$ cat config.mk
export PLATFORM = asap7
export DESIGN_NAME = axi_data_rd_loader
export DESIGN_NICKNAME = d
export VERILOG_FILES = /design/src/rtl/axi_data_rd_loader.sv
export SDC_FILE = /design/constraint.sdc
export NUM_CORES = 1
export LEC_CHECK = 0
export BUFFER_PORTS_ARGS = -buffer_cell BUFx3_ASAP7_75t_R
export CAP_MARGIN = 20
export CORE_ASPECT_RATIO = 1.4
export CORE_MARGIN = 1
export CORE_UTILIZATION = 45
export CORNER = BC
export CTS_CLUSTER_SIZE = 20
export DETAILED_ROUTE_END_ITERATION = 16
export PLACE_DENSITY = 0.78
export SETUP_SLACK_MARGIN = 40.0
export SLEW_MARGIN = 15
export SYNTH_ARGS = -nofsm -noshare
export SYNTH_HDL_FRONTEND = slang
export SYNTH_SLANG_ARGS = --single-unit
$ cat constraint.sdc
# times in ps, capacitances in fF
create_clock -name clk -period 770 [get_ports clk]
set_input_delay 154 -clock clk [delete_from_list [all_inputs] [get_ports clk]]
set_output_delay 154 -clock clk [all_outputs]
set_load 0.5 [all_outputs]
$ cat src/rtl/axi_data_rd_loader.sv
// AXI4 read master that streams a contiguous host block into the input buffer,
// truncating each 64-bit lane to DATA_WIDTH and packing four coefficients per write.
module axi_data_rd_loader #(
    parameter int AXI_ADDR_WIDTH      = 64,
    parameter int AXI_DATA_WIDTH      = 128,
    parameter int AXI_XFER_SIZE_WIDTH = 32,
    parameter int DATA_WIDTH          = 39,
    parameter int MAX_BURST_LEN       = 16,
    parameter int MAX_OUTSTANDING     = 4
) (
    input  logic                            clk,
    input  logic                            rst_n,
    output logic                            m_axi_arvalid,
    input  logic                            m_axi_arready,
    output logic [AXI_ADDR_WIDTH-1:0]       m_axi_araddr,
    output logic [7:0]                      m_axi_arlen,
    input  logic                            m_axi_rvalid,
    output logic                            m_axi_rready,
    input  logic [AXI_DATA_WIDTH-1:0]       m_axi_rdata,
    input  logic [1:0]                      m_axi_rresp,
    input  logic                            m_axi_rlast,
    input  logic                            i_axird_start,
    output logic                            o_axird_done,
    output logic                            o_axird_err,
    input  logic [AXI_ADDR_WIDTH-1:0]       data_ptr,
    input  logic [AXI_XFER_SIZE_WIDTH-1:0]  data_size_bytes,
    output logic                            o_axird_wren,
    output logic [11:0]                     o_axird_wraddr,
    output logic [4*DATA_WIDTH-1:0]         o_axird_wrdata
);
    localparam int AW = AXI_ADDR_WIDTH;
    localparam int SW = AXI_XFER_SIZE_WIDTH;
    localparam int CW = SW - 3;
    localparam int DW = DATA_WIDTH;
    localparam int PW = 2 * DATA_WIDTH;
    localparam int BW = $clog2(MAX_BURST_LEN) + 1;
    localparam int OW = $clog2(MAX_OUTSTANDING) + 1;

    typedef enum logic [1:0] {S_IDLE, S_XFER, S_DRAIN} state_e;

    state_e            state_q, state_d;
    logic              arvalid_q, arvalid_d;
    logic [AW-1:0]     araddr_q, araddr_d;
    logic [7:0]        arlen_q, arlen_d;
    logic [AW-1:0]     next_addr_q, next_addr_d;
    logic [CW-1:0]     issue_left_q, issue_left_d;
    logic [CW-1:0]     rx_left_q, rx_left_d;
    logic [OW-1:0]     outst_q, outst_d;
    logic              odd_q, odd_d;
    logic [PW-1:0]     lo_q, lo_d;
    logic              wren_q, wren_d;
    logic [11:0]       wraddr_q, wraddr_d;
    logic [11:0]       wptr_q, wptr_d;
    logic [4*DW-1:0]   wrdata_q, wrdata_d;
    logic              err_q, err_d;

    logic              ar_hs;
    logic              r_hs;
    logic [OW-1:0]     out_nxt;
    logic [BW-1:0]     burst;
    logic [SW:0]       sz_rnd;
    logic [CW-1:0]     tot;
    logic [AW-1:0]     base;
    logic [DW-1:0]     lane0;
    logic [DW-1:0]     lane1;
    logic              unused_bits;

    function automatic logic [BW-1:0] blen(input logic [CW-1:0] n);
        if (n >= CW'(MAX_BURST_LEN)) return BW'(MAX_BURST_LEN);
        return n[BW-1:0];
    endfunction

    assign ar_hs   = arvalid_q && m_axi_arready;
    assign r_hs    = (state_q == S_XFER) && m_axi_rvalid;
    assign out_nxt = outst_q + OW'(ar_hs) - OW'(r_hs && m_axi_rlast);
    assign sz_rnd  = {1'b0, data_size_bytes} + (SW+1)'(15);
    assign tot     = sz_rnd[SW:4];
    assign base    = {data_ptr[AW-1:4], 4'b0000};
    assign lane0   = m_axi_rdata[DW-1:0];
    assign lane1   = m_axi_rdata[64 +: DW];

    assign unused_bits = ^{m_axi_rdata[63:DW], m_axi_rdata[AXI_DATA_WIDTH-1:64+DW],
                           data_ptr[3:0], sz_rnd[3:0]};

    always_comb begin
        state_d      = state_q;
        arvalid_d    = arvalid_q;
        araddr_d     = araddr_q;
        arlen_d      = arlen_q;
        next_addr_d  = next_addr_q;
        issue_left_d = issue_left_q;
        rx_left_d    = rx_left_q;
        outst_d      = outst_q;
        odd_d        = odd_q;
        lo_d         = lo_q;
        wren_d       = 1'b0;
        wraddr_d     = wraddr_q;
        wptr_d       = wptr_q;
        wrdata_d     = wrdata_q;
        err_d        = err_q;
        burst        = '0;
        unique case (state_q)
            S_IDLE: begin
                if (i_axird_start) begin
                    // first AR is presented straight from the start edge
                    burst        = blen(tot);
                    state_d      = S_XFER;
                    arvalid_d    = (tot != '0);
                    araddr_d     = base;
                    arlen_d      = (tot != '0) ? 8'(burst) - 8'd1 : 8'd0;
                    next_addr_d  = base + AW'({burst, 4'b0000});
                    issue_left_d = tot - CW'(burst);
                    rx_left_d    = tot;
                    outst_d      = '0;
                    odd_d        = 1'b0;
                    wptr_d       = '0;
                    err_d        = 1'b0;
                end
            end
            S_XFER: begin
                outst_d = out_nxt;
                if (ar_hs) arvalid_d = 1'b0;
                if ((!arvalid_q || m_axi_arready) && issue_left_q != '0 &&
                    out_nxt < OW'(MAX_OUTSTANDING)) begin
                    burst        = blen(issue_left_q);
                    arvalid_d    = 1'b1;
                    araddr_d     = next_addr_q;
                    arlen_d      = 8'(burst) - 8'd1;
                    next_addr_d  = next_addr_q + AW'({burst, 4'b0000});
                    issue_left_d = issue_left_q - CW'(burst);
                end
                if (r_hs) begin
                    rx_left_d = rx_left_q - 1'b1;
                    odd_d     = !odd_q;
                    if (m_axi_rresp != 2'b00) err_d = 1'b1;
                    if (odd_q) begin
                        wren_d   = 1'b1;
                        wrdata_d = {lane1, lane0, lo_q};
                        wraddr_d = wptr_q;
                        wptr_d   = wptr_q + 12'd1;
                    end else begin
                        lo_d = {lane1, lane0};
                    end
                end
                if (rx_left_q == '0 || (r_hs && rx_left_q == CW'(1)))
                    state_d = S_DRAIN;
            end
            S_DRAIN: begin
                if (odd_q) begin
                    wren_d   = 1'b1;
                    wrdata_d = {{PW{1'b0}}, lo_q};
                    wraddr_d = wptr_q;
                    wptr_d   = wptr_q + 12'd1;
                    odd_d    = 1'b0;
                end else begin
                    state_d = S_IDLE;
                end
            end
            default: state_d = S_IDLE;
        endcase
    end

    always_ff @(posedge clk or negedge rst_n) begin
        if (!rst_n) begin
            state_q      <= S_IDLE;
            arvalid_q    <= 1'b0;
            araddr_q     <= '0;
            arlen_q      <= '0;
            next_addr_q  <= '0;
            issue_left_q <= '0;
            rx_left_q    <= '0;
            outst_q      <= '0;
            odd_q        <= 1'b0;
            lo_q         <= '0;
            wren_q       <= 1'b0;
            wraddr_q     <= '0;
            wptr_q       <= '0;
            wrdata_q     <= '0;
            err_q        <= 1'b0;
        end else begin
            state_q      <= state_d;
            arvalid_q    <= arvalid_d;
            araddr_q     <= araddr_d;
            arlen_q      <= arlen_d;
            next_addr_q  <= next_addr_d;
            issue_left_q <= issue_left_d;
            rx_left_q    <= rx_left_d;
            outst_q      <= outst_d;
            odd_q        <= odd_d;
            lo_q         <= lo_d;
            wren_q       <= wren_d;
            wraddr_q     <= wraddr_d;
            wptr_q       <= wptr_d;
            wrdata_q     <= wrdata_d;
            err_q        <= err_d;
        end
    end

    assign m_axi_arvalid  = arvalid_q;
    assign m_axi_araddr   = araddr_q;
    assign m_axi_arlen    = arlen_q;
    assign m_axi_rready   = (state_q == S_XFER);
    assign o_axird_done   = (state_q == S_IDLE);
    assign o_axird_err    = err_q;
    assign o_axird_wren   = wren_q;
    assign o_axird_wraddr = wraddr_q;
    assign o_axird_wrdata = wrdata_q;

endmodule

==> insert_results.sql, run 1 <==
INSERT INTO impl_metrics (metric_group, metric, value, unit) VALUES
('run_status', 'status', 'finished, violations left', ''),
('run_status', 'violations', 'slew limit', ''),
('clocking', 'postCtsHoldBufs', '0', ''),
('sta', 'worst_slew_pin_slew', '324', 'ps'),
('sta', 'clock.fmax', '1600', 'MHz'),
('grt', 'first_global_vias', '25400', ''),
('grt', 'grt_pass1_wl', '14.6', 'mm'),
('clocking', 'clk-insertion-delay-late', '79', 'ps'),
('placement', 'dpl_worst_slack', '77.1', 'ps'),
('grt', 'gr-usage-all-layers', '0.116', ''),
('detailed_routing', 'route.detailed.drc', '0', ''),
('detailed_routing', 'wire_per_inst', '2.63', 'um'),
('pwr', 'leakage_dissipation', '227', 'nW'),
('critical_path', 'crit_path_top_delay_cell', 'AND5x2_ASAP7_75t_R', ''),
('sta', 'final-hold-violation-count', '0', ''),
('pwr', 'powerDensity', '9890', 'mW/mm^2'),
('detailed_routing', 'drtPass1Iterations', '5', ''),
('final_layout', 'antenna_cells', '0', ''),
('final_layout', 'layout.cells.most_common_list', 'DFFASRHQNx1_ASAP7_75t_R, TIEHIx1_ASAP7_75t_R, BUFx3_ASAP7_75t_R', ''),
('critical_path', 'timing.critical_path.slowest_cell_delay', '47', 'ps'),
('logic_synthesis', 'netlist_top_cells_area', 'DFFASRHQNx1_ASAP7_75t_R, AO21x1_ASAP7_75t_R, NAND2x1_ASAP7_75t_R', ''),
('floorplan', 'dieArea', '980', 'sq um'),
('logic_synthesis', 'post_synth_num_cell_types', '44', ''),
('placement', 'dp_cells', '3705', ''),
('grt', 'gr-usage-m2', '0.265', ''),
('detailed_routing', 'route.detailed.vias_per_inst', '7.89', ''),
('logic_synthesis', 'synth.yosys.seq_area_share', '0.443', ''),
('clocking', 'clock_sinks', '451', ''),
('logic_synthesis', 'async_reset_ff_frac', '1.00', ''),
('sta', 'layout_setup_ws', '144', 'ps'),
('critical_path', 'critPathKind', 'in2reg', ''),
('clocking', 'clk_transition_reported_paths', '13', 'ps'),
('placement', 'io_buffers', '418', ''),
('sta', 'finalSetupViolations', '0', ''),
('final_layout', 'layout-drive-gt1-share', '0.272', ''),
('final_layout', 'final_cell_area_excluding_filler_cells', '448', 'sq um'),
('floorplan', 'num_rows', '127', ''),
('clocking', 'postCtsSetupRepairBufs', '0', ''),
('logic_synthesis', 'ys_dominant_reg_cell', 'DFFASRHQNx1_ASAP7_75t_R', ''),
('logic_synthesis', 'total_of_flip_flops_plus_latches_after_synthesis', '451', ''),
('placement', 'hpwlAfterDp', '7.25', 'mm'),
('critical_path', 'timing.critical_path.required', '827', 'ps'),
('detailed_routing', 'vias', '29500', ''),
('floorplan', 'floorplan.initialDensity', '0.456', ''),
('clocking', 'clock_tree.htree_level_count', '1', ''),
('final_layout', 'layout.nets', '3717', ''),
('detailed_routing', 'drt_iter0_markers', '984', ''),
('critical_path', 'worstSetupEndpointType', 'flop', ''),
('floorplan', 'fp.coreArea', '846', 'sq um'),
('detailed_routing', 'antenna_left', '0', ''),
('final_layout', 'finalNonFillerCells', '3739', ''),
('critical_path', 'cp-start-kind', 'primary input', ''),
('job', 'timing.max_cap.violations', '0', ''),
('grt', 'grtUsagem4', '0.0377', ''),
('critical_path', 'cpLargestDelayFamily', 'simple AND/OR/NAND/NOR gates', ''),
('clocking', 'cts_tree', 'done', ''),
('final_layout', 'layout-area-overhead-vs-synth', '16.3', '%'),
('pwr', 'vdd.ir_drop.worst', '4.27', 'mV'),
('sta', 'clock-skew-final', '9.96', 'ps'),
('critical_path', 'path_max_fanout', '17', ''),
('grt', 'use_m3', '0.235', ''),
('critical_path', 'crit_path_cell_trace', 'BUFx3 -> AND4x1 -> AND5x2 -> BUFx3 -> NAND3x1 -> AND4x1 -> AND4x1 -> AND3x1 -> AND3x1 -> FAx1 -> OR2x2 -> OR5x1 -> AOI22x1 -> AO21x2 -> BUFx6f -> AND4x1 -> XOR2x2 -> AO221x1', ''),
('logic_synthesis', 'synth_top_area_frac', '0.443', ''),
('critical_path', 'path_buf_inv', '3', ''),
('sta', 'timing_max_transition_violations_final', '16', ''),
('floorplan', 'dieHeight', '36.6', 'um'),
('clocking', 'cts_buffer_depth', '3', ''),
('sta', 'final.hold.worst_slack', '38.4', 'ps'),
('placement', 'placed_area', '439', 'sq um'),
('logic_synthesis', 'synth_top_cell_by_area', 'DFFASRHQNx1_ASAP7_75t_R', ''),
('floorplan', 'boundaryPins', '477', '');
==> final timing paths <==
| check | from | to | slack [ps] | cells past startpoint |
|---|---|---|---|---|
| hold / removal | issue_left_q[28] | issue_left_q[28] | 38 | 1 |
| setup / recovery | data_size_bytes[6] | next_addr_q[48] | 144 | 18 |
| setup reg to reg | state_q[0] | next_addr_q[10] | 186 | 16 |
| hold reg to reg | issue_left_q[28] | issue_left_q[28] | 38 | 1 |
| min in group asynchronous | rst_n | o_axird_wrdata[144] | 85 | 1 |
| max in group asynchronous | rst_n | m_axi_araddr[54] | 471 | 3 |
==> synth_stat cells, types with 4 or more instances <==
cell	number
BUFx2_ASAP7_75t_R	184
AO32x1_ASAP7_75t_R	108
XOR2x1_ASAP7_75t_R	12
AOI22x1_ASAP7_75t_R	33
OA211x2_ASAP7_75t_R	84
INVx1_ASAP7_75t_R	358
OAI21x1_ASAP7_75t_R	54
AO21x1_ASAP7_75t_R	208
AND4x1_ASAP7_75t_R	103
AOI21x1_ASAP7_75t_R	94
OR2x2_ASAP7_75t_R	33
AOI211x1_ASAP7_75t_R	6
NAND2x1_ASAP7_75t_R	193
OR3x1_ASAP7_75t_R	59
XNOR2x2_ASAP7_75t_R	60
AO31x2_ASAP7_75t_R	5
AO221x1_ASAP7_75t_R	16
AND5x1_ASAP7_75t_R	39
AOI221x1_ASAP7_75t_R	4
OR4x1_ASAP7_75t_R	44
XOR2x2_ASAP7_75t_R	37
OA21x2_ASAP7_75t_R	146
OR5x1_ASAP7_75t_R	14
NAND3x1_ASAP7_75t_R	14
OAI22x1_ASAP7_75t_R	4
OA31x2_ASAP7_75t_R	8
DFFASRHQNx1_ASAP7_75t_R	451
NOR2x1_ASAP7_75t_R	128
AO22x1_ASAP7_75t_R	12
AND2x2_ASAP7_75t_R	78
AND3x1_ASAP7_75t_R	129
==> power by group <==
| group | total [mW] | internal (mW) | leakage [nW] | switching [mW] |
|---|---|---|---|---|
| combinational | 2.04 | 1.04 | 166 | 0.997 |
| clock | 0.618 | 0.314 | 8.59 | 0.303 |
| sequential | 1.78 | 1.45 | 53.1 | 0.329 |
==> cell families (layout without fill, tap and decap cells) <==
family | Yosys count | count (layout) | share of synthesized area
and+or+nand+nor | 836 | 836 | 0.203
AOI/OAI and AO/OA | 789 | 789 | 0.228
buffers and inverters | 549 | 839 | 0.0775
DFF | 451 | 451 | 0.443
xor gates and xnor gates | 109 | 109 | 0.0458
adders and majority gates | 6 | 6 | 0.00261
other | 2 | 455 | 0.000227
==> layout make-up <==
class,instances,area [sq um]
Clock buffer,30,8.54
Inverter,358,15.7
Multi-Input combinational cell,1740,185
Tap cell,254,7.41
Clock inverter,1,0.0875
Timing Repair Buffer,450,40.9
Sequential cell,451,171
Tie cell,455,19.9
Fill cell,4371,398
==> state kept, by name, indices dropped and copies added (netlist names) <==
register / flops
m_axi_arvalid: 1
o_axird_wraddr: 12
m_axi_arlen: 6
issue_left_q: 29
o_axird_err: 1
wptr_q: 12
m_axi_araddr: 60
odd_q: 1
outst_q: 3
o_axird_wrdata: 156
next_addr_q: 60
o_axird_wren: 1
rx_left_q: 29
state_q: 2
lo_q: 78
==> metrics by stage <==
step / total power, mW / util
after CTS: 4.44 / 0.529
after global placement: 3.79 / 0.518
after detailed placement: 3.83 / 0.519
after floorplan: 3.22 / -
final: 4.44 / 0.530
after global routing: 4.58 / 0.530
==> layer usage <==
layer | share of wire | wire length, um
M2 | 0.31 | 3030
M3 | 0.49 | 4770
M4 | 0.16 | 1610
M5 | 0.043 | 426
M6 | 0 | 0
M7 | 0 | 0
No activity file was read; power rests on OpenSTA's default activity.
==> run 2, diff against run 1 <==
- ABC_AREA: unset -> 1
- clock period: 770 -> 580 ps (I/O delays scaled with it)
==> run 2 against run 1 <==
  * The run now ends clean
  * Sequential share of layout area is 2.0 points lower
  * Clock power is 33% higher
  * Cell area is 5.7% higher
  * Critical path type is now reg2reg
  * Largest power group unchanged
  * Worst hold slack worse by 0.10 ps
  * Routed wire length is 1.7% higher
  * Synthesized area is 5.4% higher
  * Critical path depth is 4 lower
==> insert_results.sql, run 2 <==
INSERT INTO impl_metrics (metric_group, metric, value, unit) VALUES
('critical_path', 'path_max_fanout', '48', ''),
('critical_path', 'critPathKind', 'reg2reg', ''),
('floorplan', 'dieArea', '0.00103', 'sq mm'),
('logic_synthesis', 'synth_warnings', '1', ''),
('logic_synthesis', 'synth.most_common_cell', 'INVx1_ASAP7_75t_R', ''),
('detailed_routing', 'route.detailed.drc', '0', ''),
('sta', 'worst_slew_pin_slew', '306', 'ps'),
('final_layout', 'final_common_cell', 'INVx1_ASAP7_75t_R', ''),
('pwr', 'pwr-share-seq', '0.348', ''),
('logic_synthesis', 'ys_dominant_reg_cell', 'DFFASRHQNx1_ASAP7_75t_R', ''),
('pwr', 'leakage_dissipation', '254', 'nW'),
('pwr', 'clock_power_share', '0.186', ''),
('clocking', 'clock_tree.root_cell', 'BUFx8_ASAP7_75t_R', ''),
('logic_synthesis', 'synth.avg_cell_area', '0.131', 'sq um'),
('sta', 'post_route_clock_period_utilization', '0.842', ''),
('clocking', 'clock_sinks', '451', ''),
('grt', 'globalRoute.totalOverflow', '0', ''),
('clocking', 'cts_tree', 'done', ''),
('final_layout', 'layout.nets', '4117', ''),
('critical_path', 'cpMostUsedCell', 'XOR2x2_ASAP7_75t_R', ''),
('logic_synthesis', 'syn_inst', '3108', ''),
('detailed_routing', 'antenna_left', '0', ''),
('sta', 'final-hold-violation-count', '0', ''),
('critical_path', 'crit_path_top_delay_cell', 'INVx3_ASAP7_75t_R', ''),
('sta', 'final.min_clock_period', '488', 'ps'),
('sta', 'finalSetupViolations', '0', ''),
('pwr', 'total_switching_power', '1.62', 'mW'),
('sta', 'clock.fmax', '2050', 'MHz'),
('detailed_routing', 'drtPass1Iterations', '6', ''),
('detailed_routing', 'drt_iter0_markers', '858', ''),
('clocking', 'cts_buffer_depth', '3', ''),
('clocking', 'clock_tree.htree_level_count', '1', ''),
('sta', 'finalSetupTns', '0', 'ps'),
('logic_synthesis', 'async_reset_ff_frac', '1.00', ''),
('clocking', 'postCtsSetupRepairBufs', '0', ''),
('run_status', 'status', 'finished clean', ''),
('job', 'timing.max_cap.violations', '0', ''),
('grt', 'first_global_vias', '27300', ''),
('floorplan', 'dieHeight', '37.6', 'um'),
('placement', 'hpwlAfterDp', '7.54', 'mm'),
('critical_path', 'cp-start-kind', 'flop', ''),
('logic_synthesis', 'synth.yosys.seq_area_share', '0.420', ''),
('logic_synthesis', 'total_of_flip_flops_plus_latches_after_synthesis', '451', ''),
('critical_path', 'timing.critical_path.slowest_cell_delay', '71', 'ps'),
('logic_synthesis', 'netlist_top_cells_area', 'DFFASRHQNx1_ASAP7_75t_R, AO21x1_ASAP7_75t_R, NOR2x1_ASAP7_75t_R', ''),
('floorplan', 'boundaryPins', '477', ''),
('floorplan', 'num_rows', '131', ''),
('detailed_routing', 'wire_per_inst', '2.37', 'um'),
('final_layout', 'fillCellCount', '4706', ''),
('sta', 'timing_max_transition_violations_final', '0', ''),
('detailed_routing', 'route.detailed.vias_per_inst', '7.31', ''),
('sta', 'unrepaired_setup_endpoints_after_global_routing', 'no', ''),
('critical_path', 'timing.critical_path.required', '642', 'ps'),
('pwr', 'powerDensity', '9340', 'mW/mm^2'),
('floorplan', 'floorplan.die.width', '27.4', 'um'),
('pwr', 'vdd.ir_drop.worst', '4.62', 'mV'),
('clocking', 'clk-insertion-delay-late', '80', 'ps'),
('grt', 'pin_count_of_the_biggest_net_entering_global_routing', '157', ''),
('clocking', 'clk_transition_reported_paths', '14', 'ps'),
('critical_path', 'critical_path_arrival', '550', 'ps'),
('floorplan', 'fp.coreArea', '896', 'sq um'),
('detailed_routing', 'vias', '30800', ''),
('pwr', 'power.switching_fraction', '0.365', ''),
('clocking', 'ctsResizeCount', '0', ''),
('pwr', 'internal_power', '2.81', 'mW'),
('detailed_routing', 'finalWirelength', '10.0', 'mm'),
('final_layout', 'layout.cells.most_common_list', 'INVx1_ASAP7_75t_R, DFFASRHQNx1_ASAP7_75t_R, TIEHIx1_ASAP7_75t_R', ''),
('final_layout', 'layout-area-overhead-vs-synth', '16.5', '%'),
('sta', 'worst_slew_margin_rel', '0.0452', ''),
('hold_path', 'timing.hold.worst.class', 'reg2reg', ''),
('grt', 'grt_pass1_wl', '15.2', 'mm'),
('floorplan', 'floorplan.initialDensity', '0.454', ''),
('critical_path', 'worstSetupEndpointType', 'flop', ''),
('placement', 'io_buffers', '418', ''),
('grt', 'gr-usage-all-layers', '0.113', ''),
('logic_synthesis', 'synth_area', '407', 'sq um'),
('clocking', 'postCtsHoldBufs', '0', ''),
('sta', 'clock-skew-final', '10.5', 'ps'),
('logic_synthesis', 'post_synth_most_frequent_cells', 'INVx1_ASAP7_75t_R, DFFASRHQNx1_ASAP7_75t_R, AO21x1_ASAP7_75t_R, NOR2x1_ASAP7_75t_R, NAND2x1_ASAP7_75t_R', ''),
('final_layout', 'largest_register_ffs', '156', ''),
('pwr', 'totalPowerFinal', '4.43', 'mW'),
('placement', 'place.gp.congestion', '0.601', ''),
('logic_synthesis', 'synth_top_area_frac', '0.420', ''),
('clocking', 'cts_inserted_buffers', '26', ''),
('pwr', 'pwr-share-comb', '0.466', ''),
('critical_path', 'crit_path_cell_trace', 'INVx1 -> AND3x2 -> NAND2x1 -> XOR2x2 -> OR2x2 -> FAx1 -> XOR2x2 -> XOR2x2 -> OA211x2 -> AND2x2 -> NOR2x2 -> INVx3 -> BUFx6f -> OA22x2', ''),
('logic_synthesis', 'post_synth_num_cell_types', '39', ''),
('final_layout', 'layout-drive-gt1-share', '0.254', ''),
('logic_synthesis', 'synth_top_cell_by_area', 'DFFASRHQNx1_ASAP7_75t_R', ''),
('final_layout', 'antenna_cells', '0', '');
## run 2: cell count changes after synthesis, sizes merged, moves of 53 or more
cell	previous run	this run
OA211	84	7
NAND2	193	246
INV	358	489
AO21	209	362
AND2	78	221
NOR2	128	264
## run 2: through the flow
stage / hold WS, ps / instance area [sq um] / util / cells / worst slack [ps]
finish: 38.3 / 474 / 0.529 / 4212 / 91.8
global route: 37.2 / 474 / 0.529 / 4212 / 86.4
CTS: 38.5 / 473 / 0.529 / 4211 / 103
detailed placement: 38.2 / 465 / 0.519 / 4181 / 27.1
global placement: 38.0 / 465 / 0.519 / 4181 / 30.8
floorplan: 36.8 / 426 / - / 3561 / 73.3
## run 2: worst max-delay path: cells and delay by family, from the launching register on
family                   cells  cell delay [ps]
AO/OA/AOI/OAI                2               49
AND/OR/NAND/NOR              5               99
XOR/XNOR                     3               75
adder cells (fa/ha/maj)      1               17
flip-flops                   1               65
buffers and inverters        3              121
## run 2: cell families (layout without fill, tap and decap cells)
| kind of cell | count (synthesis) | count (layout) | synth area share |
|---|---|---|---|
| simple gates | 1070 | 1070 | 0.246 |
| buf+inv | 649 | 972 | 0.0815 |
| xor+xnor | 85 | 85 | 0.0336 |
| fa+ha+maj | 3 | 3 | 0.00151 |
| other cells | 2 | 455 | 0.000215 |
| flops | 451 | 451 | 0.420 |
| compound gates | 848 | 848 | 0.217 |
## run 2: worst paths after layout
check	from	slack, ps	end	cells after the start
min	m_axi_arlen[0]	38	m_axi_arlen[0]	1
max	state_q[0]	92	next_addr_q[11]	14
max in group asynchronous	rst_n	325	o_axird_wraddr[5]	2
max reg2reg	state_q[0]	92	next_addr_q[11]	14
min reg2reg	m_axi_arlen[0]	38	m_axi_arlen[0]	1
min in group asynchronous	rst_n	39	lo_q[22]	1
## run 2: area by class of cell
type	count	area [sq um]	share of cell area
tie cells	455	19.9	0.0420
inverters	489	21.5	0.0455
well taps	328	9.56	0.0202
clock buffers	29	8.47	0.0179
multi-input cells	2006	203	0.428
flip-flops and latches	451	171	0.361
clock inverters	1	0.102	0.000215
repair buffers	453	40.6	0.0856
## run 2: power by group through the flow
stage / Clock [mW] / Combinational, mW / Sequential (mW)
after CTS: 0.830 / 2.06 / 1.54
final: 0.823 / 2.06 / 1.54
after global routing: 0.861 / 2.16 / 1.55
after detailed placement: 0 / 2.06 / 1.56
after global placement: 0 / 2.04 / 1.56
after floorplan: 0 / 1.55 / 1.55
## run 2: layer usage
layer | wire length (um) | up-vias | global-route usage
M6 | 1 | 0 | 0
M7 | 0 | - | 0
M1 | - | 11300 | -
M4 | 1340 | 260 | 0.0335
M3 | 5060 | 2214 | 0.240
M2 | 3300 | 17000 | 0.259
M5 | 293 | 2 | 0.0209
==> run 3, diff against run 2 <==
- ABC_AREA: 1 -> 0
- clock period: 580 -> 460 ps (I/O delays scaled with it)
==> run 3 against run 2 <==
  * The flow now finishes with violations (slew limit)
  * Final cell count shrank 7.5%
  * Register-to-register slack lost 44 ps
  * Core utilization grew 2.3 points
  * First-iteration DRC count grew 6.1%
  * Clock power grew 23%
  * Global-route usage grew 0.64 points
  * Critical endpoint is now next_addr_q[36]
  * Highest routed layer is now M7
==> insert_results.sql, run 3 (same netlist as run 1, synthesis figures left out) <==
INSERT INTO impl_metrics (metric_group, metric, value, unit) VALUES
('run_status', 'status', 'finished, violations left', ''),
('run_status', 'violations', 'slew limit', ''),
('sta', 'unrepaired_setup_endpoints_after_global_routing', 'yes', ''),
('clocking', 'clock_tree.htree_level_count', '1', ''),
('sta', 'layout_setup_ws', '11.9', 'ps'),
('grt', 'grt_pass1_wl', '15.1', 'mm'),
('grt', 'gr-usage-all-layers', '0.120', ''),
('detailed_routing', 'wire_per_inst', '2.60', 'um'),
('detailed_routing', 'finalWirelength', '10.1', 'mm'),
('sta', 'finalSetupViolations', '0', ''),
('final_layout', 'layout.cells.most_common_list', 'BUFx3_ASAP7_75t_R, DFFASRHQNx1_ASAP7_75t_R, TIEHIx1_ASAP7_75t_R', ''),
('critical_path', 'cp-start-kind', 'primary input', ''),
('detailed_routing', 'route.detailed.vias_per_inst', '7.80', ''),
('floorplan', 'dieArea', '980', 'sq um'),
('grt', 'pin_count_of_the_biggest_net_entering_global_routing', '123', ''),
('final_layout', 'largest_register_ffs', '156', ''),
('detailed_routing', 'antenna_left', '0', ''),
('grt', 'globalRoute.totalOverflow', '0', ''),
('detailed_routing', 'drtPass1Iterations', '4', ''),
('critical_path', 'crit_path_cell_trace', 'BUFx6f -> OR4x1 -> BUFx6f -> AND4x1 -> BUFx3 -> NAND3x1 -> AND4x1 -> AND4x2 -> AND3x4 -> AND3x4 -> FAx1 -> OR2x2 -> OR5x1 -> AOI22x1 -> AO21x2 -> BUFx6f -> BUFx12f -> AND4x1 -> XOR2x1 -> OA21x2', ''),
('critical_path', 'critical_path_arrival', '507', 'ps'),
('placement', 'placed_area', '454', 'sq um'),
('sta', 'final.min_clock_period', '448', 'ps'),
('critical_path', 'path_buf_inv', '5', ''),
('job', 'timing.max_cap.violations', '0', ''),
('clocking', 'clk_transition_reported_paths', '13', 'ps'),
('floorplan', 'fp.coreArea', '846', 'sq um'),
('clocking', 'clk-insertion-delay-late', '78', 'ps'),
('floorplan', 'boundaryPins', '477', ''),
('placement', 'dpl_worst_slack', '-67.5', 'ps'),
('critical_path', 'crit_path_top_delay_cell', 'OR4x1_ASAP7_75t_R', ''),
('floorplan', 'num_rows', '127', ''),
('sta', 'final-hold-violation-count', '0', ''),
('clocking', 'cts_inserted_buffers', '26', ''),
('critical_path', 'timing.critical_path.required', '518', 'ps'),
('sta', 'worst_slew_pin_slew', '331', 'ps'),
('floorplan', 'floorplan.die.width', '26.7', 'um'),
('final_layout', 'layout.nets', '3878', ''),
('hold_path', 'timing.hold.worst.class', 'in2async', ''),
('pwr', 'totalPowerFinal', '7.56', 'mW'),
('pwr', 'powerDensity', '16200', 'mW/mm^2'),
('placement', 'hpwlAfterDp', '7.73', 'mm'),
('sta', 'clock-skew-final', '9.88', 'ps'),
('placement', 'place.gp.congestion', '0.619', ''),
('final_layout', 'final_common_cell', 'BUFx3_ASAP7_75t_R', ''),
('critical_path', 'worstSetupEndpointType', 'flop', ''),
('final_layout', 'antenna_cells', '0', ''),
('final_layout', 'fin_util', '0.552', ''),
('grt', 'first_global_vias', '26800', ''),
('pwr', 'leakage_dissipation', '246', 'nW'),
('critical_path', 'path_max_fanout', '8', ''),
('critical_path', 'critPathKind', 'in2reg', ''),
('pwr', 'vdd.ir_drop.worst', '5.78', 'mV'),
('placement', 'io_buffers', '418', ''),
('critical_path', 'timing.critical_path.slowest_cell_delay', '34', 'ps'),
('clocking', 'clock_tree.root_cell', 'BUFx8_ASAP7_75t_R', ''),
('sta', 'clock.fmax', '2230', 'MHz'),
('critical_path', 'cpLargestDelayFamily', 'simple AND/OR/NAND/NOR gates', ''),
('sta', 'timing_max_transition_violations_final', '24', ''),
('clocking', 'cts_tree', 'done', ''),
('detailed_routing', 'route.detailed.drc', '0', ''),
('sta', 'worst_slew_margin_rel', '-0.0332', ''),
('final_layout', 'layout-drive-gt1-share', '0.311', ''),
('final_layout', 'layout-area-overhead-vs-synth', '21.0', '%'),
('clocking', 'clock_sinks', '451', ''),
('final_layout', 'final_cell_area_excluding_filler_cells', '467', 'sq um'),
('floorplan', 'dieHeight', '36.6', 'um'),
('sta', 'post_route_clock_period_utilization', '0.974', ''),
('detailed_routing', 'drt_iter0_markers', '910', ''),
('detailed_routing', 'vias', '30400', ''),
('floorplan', 'floorplan.initialDensity', '0.456', ''),
('clocking', 'cts_buffer_depth', '3', '');
-- run 3: routing by layer --
metal / part of all wire / wire, um / up-vias / global-route usage
M1: - / - / 10900 / -
M2: 0.29 / 2960 / 16700 / 0.261
M3: 0.50 / 5080 / 2508 / 0.251
M4: 0.16 / 1660 / 278 / 0.0402
M5: 0.042 / 424 / 10 / 0.0336
M6: 0.00020 / 2 / 6 / 0.0000644
M7: 0.0011 / 11 / - / 0.00101
-- run 3: timing repair --
action,in CTS,in global routing
cloned,1,1
resized for setup,26,19
endpoints found under the setup margin,27,34
setup buffers,10,5
hold buffers,0,0
endpoints found under the hold margin,0,0
pin swaps,34,25
-- run 3: path summary, 6_finish.rpt --
| check | to | start | cells past startpoint | slack [ps] |
|---|---|---|---|---|
| min | o_axird_wrdata[139] | rst_n | 1 | 15 |
| min in group clk | lo_q[62] | m_axi_rdata[87] | 2 | 25 |
| min reg2reg | issue_left_q[28] | issue_left_q[28] | 1 | 38 |
| max | next_addr_q[36] | data_size_bytes[0] | 20 | 12 |
| max in group asynchronous | lo_q[24] | rst_n | 2 | 258 |
| max reg2reg | next_addr_q[63] | issue_left_q[14] | 11 | 48 |
-- run 3: power breakdown --
group	total (mW)	internal (mW)	leakage, nW	switching, mW
clock network	1.01	0.501	8.30	0.510
registers	2.98	2.43	53.1	0.554
logic	3.57	1.84	184	1.73
-- run 3: final cells by class --
| class | instances | area [sq um] |
|---|---|---|
| sequential | 451 | 171 |
| multi-input combinational | 1741 | 188 |
| clock buffer | 27 | 7.98 |
| timing repair buffer | 610 | 56.5 |
| tie | 455 | 19.9 |
| inverter | 358 | 15.7 |
| tap | 254 | 7.41 |
| fill | 4257 | 379 |
| clock inverter | 2 | 0.700 |
-- run 3: per-stage QoR --
| step | std cells | hold WS, ps | TNS, ps |
|---|---|---|---|
| 4_1_cts | 3892 | 14.3 | 0 |
| 3_5_place_dp | 3852 | 38.2 | -1666 |
| 2_1_floorplan | 3195 | 35.2 | -1358 |
| 5_1_grt | 3898 | 8.60 | 0 |
| 6_report | 3898 | 15.3 | 0 |
| 3_3_place_gp | 3852 | 37.6 | -1567 |
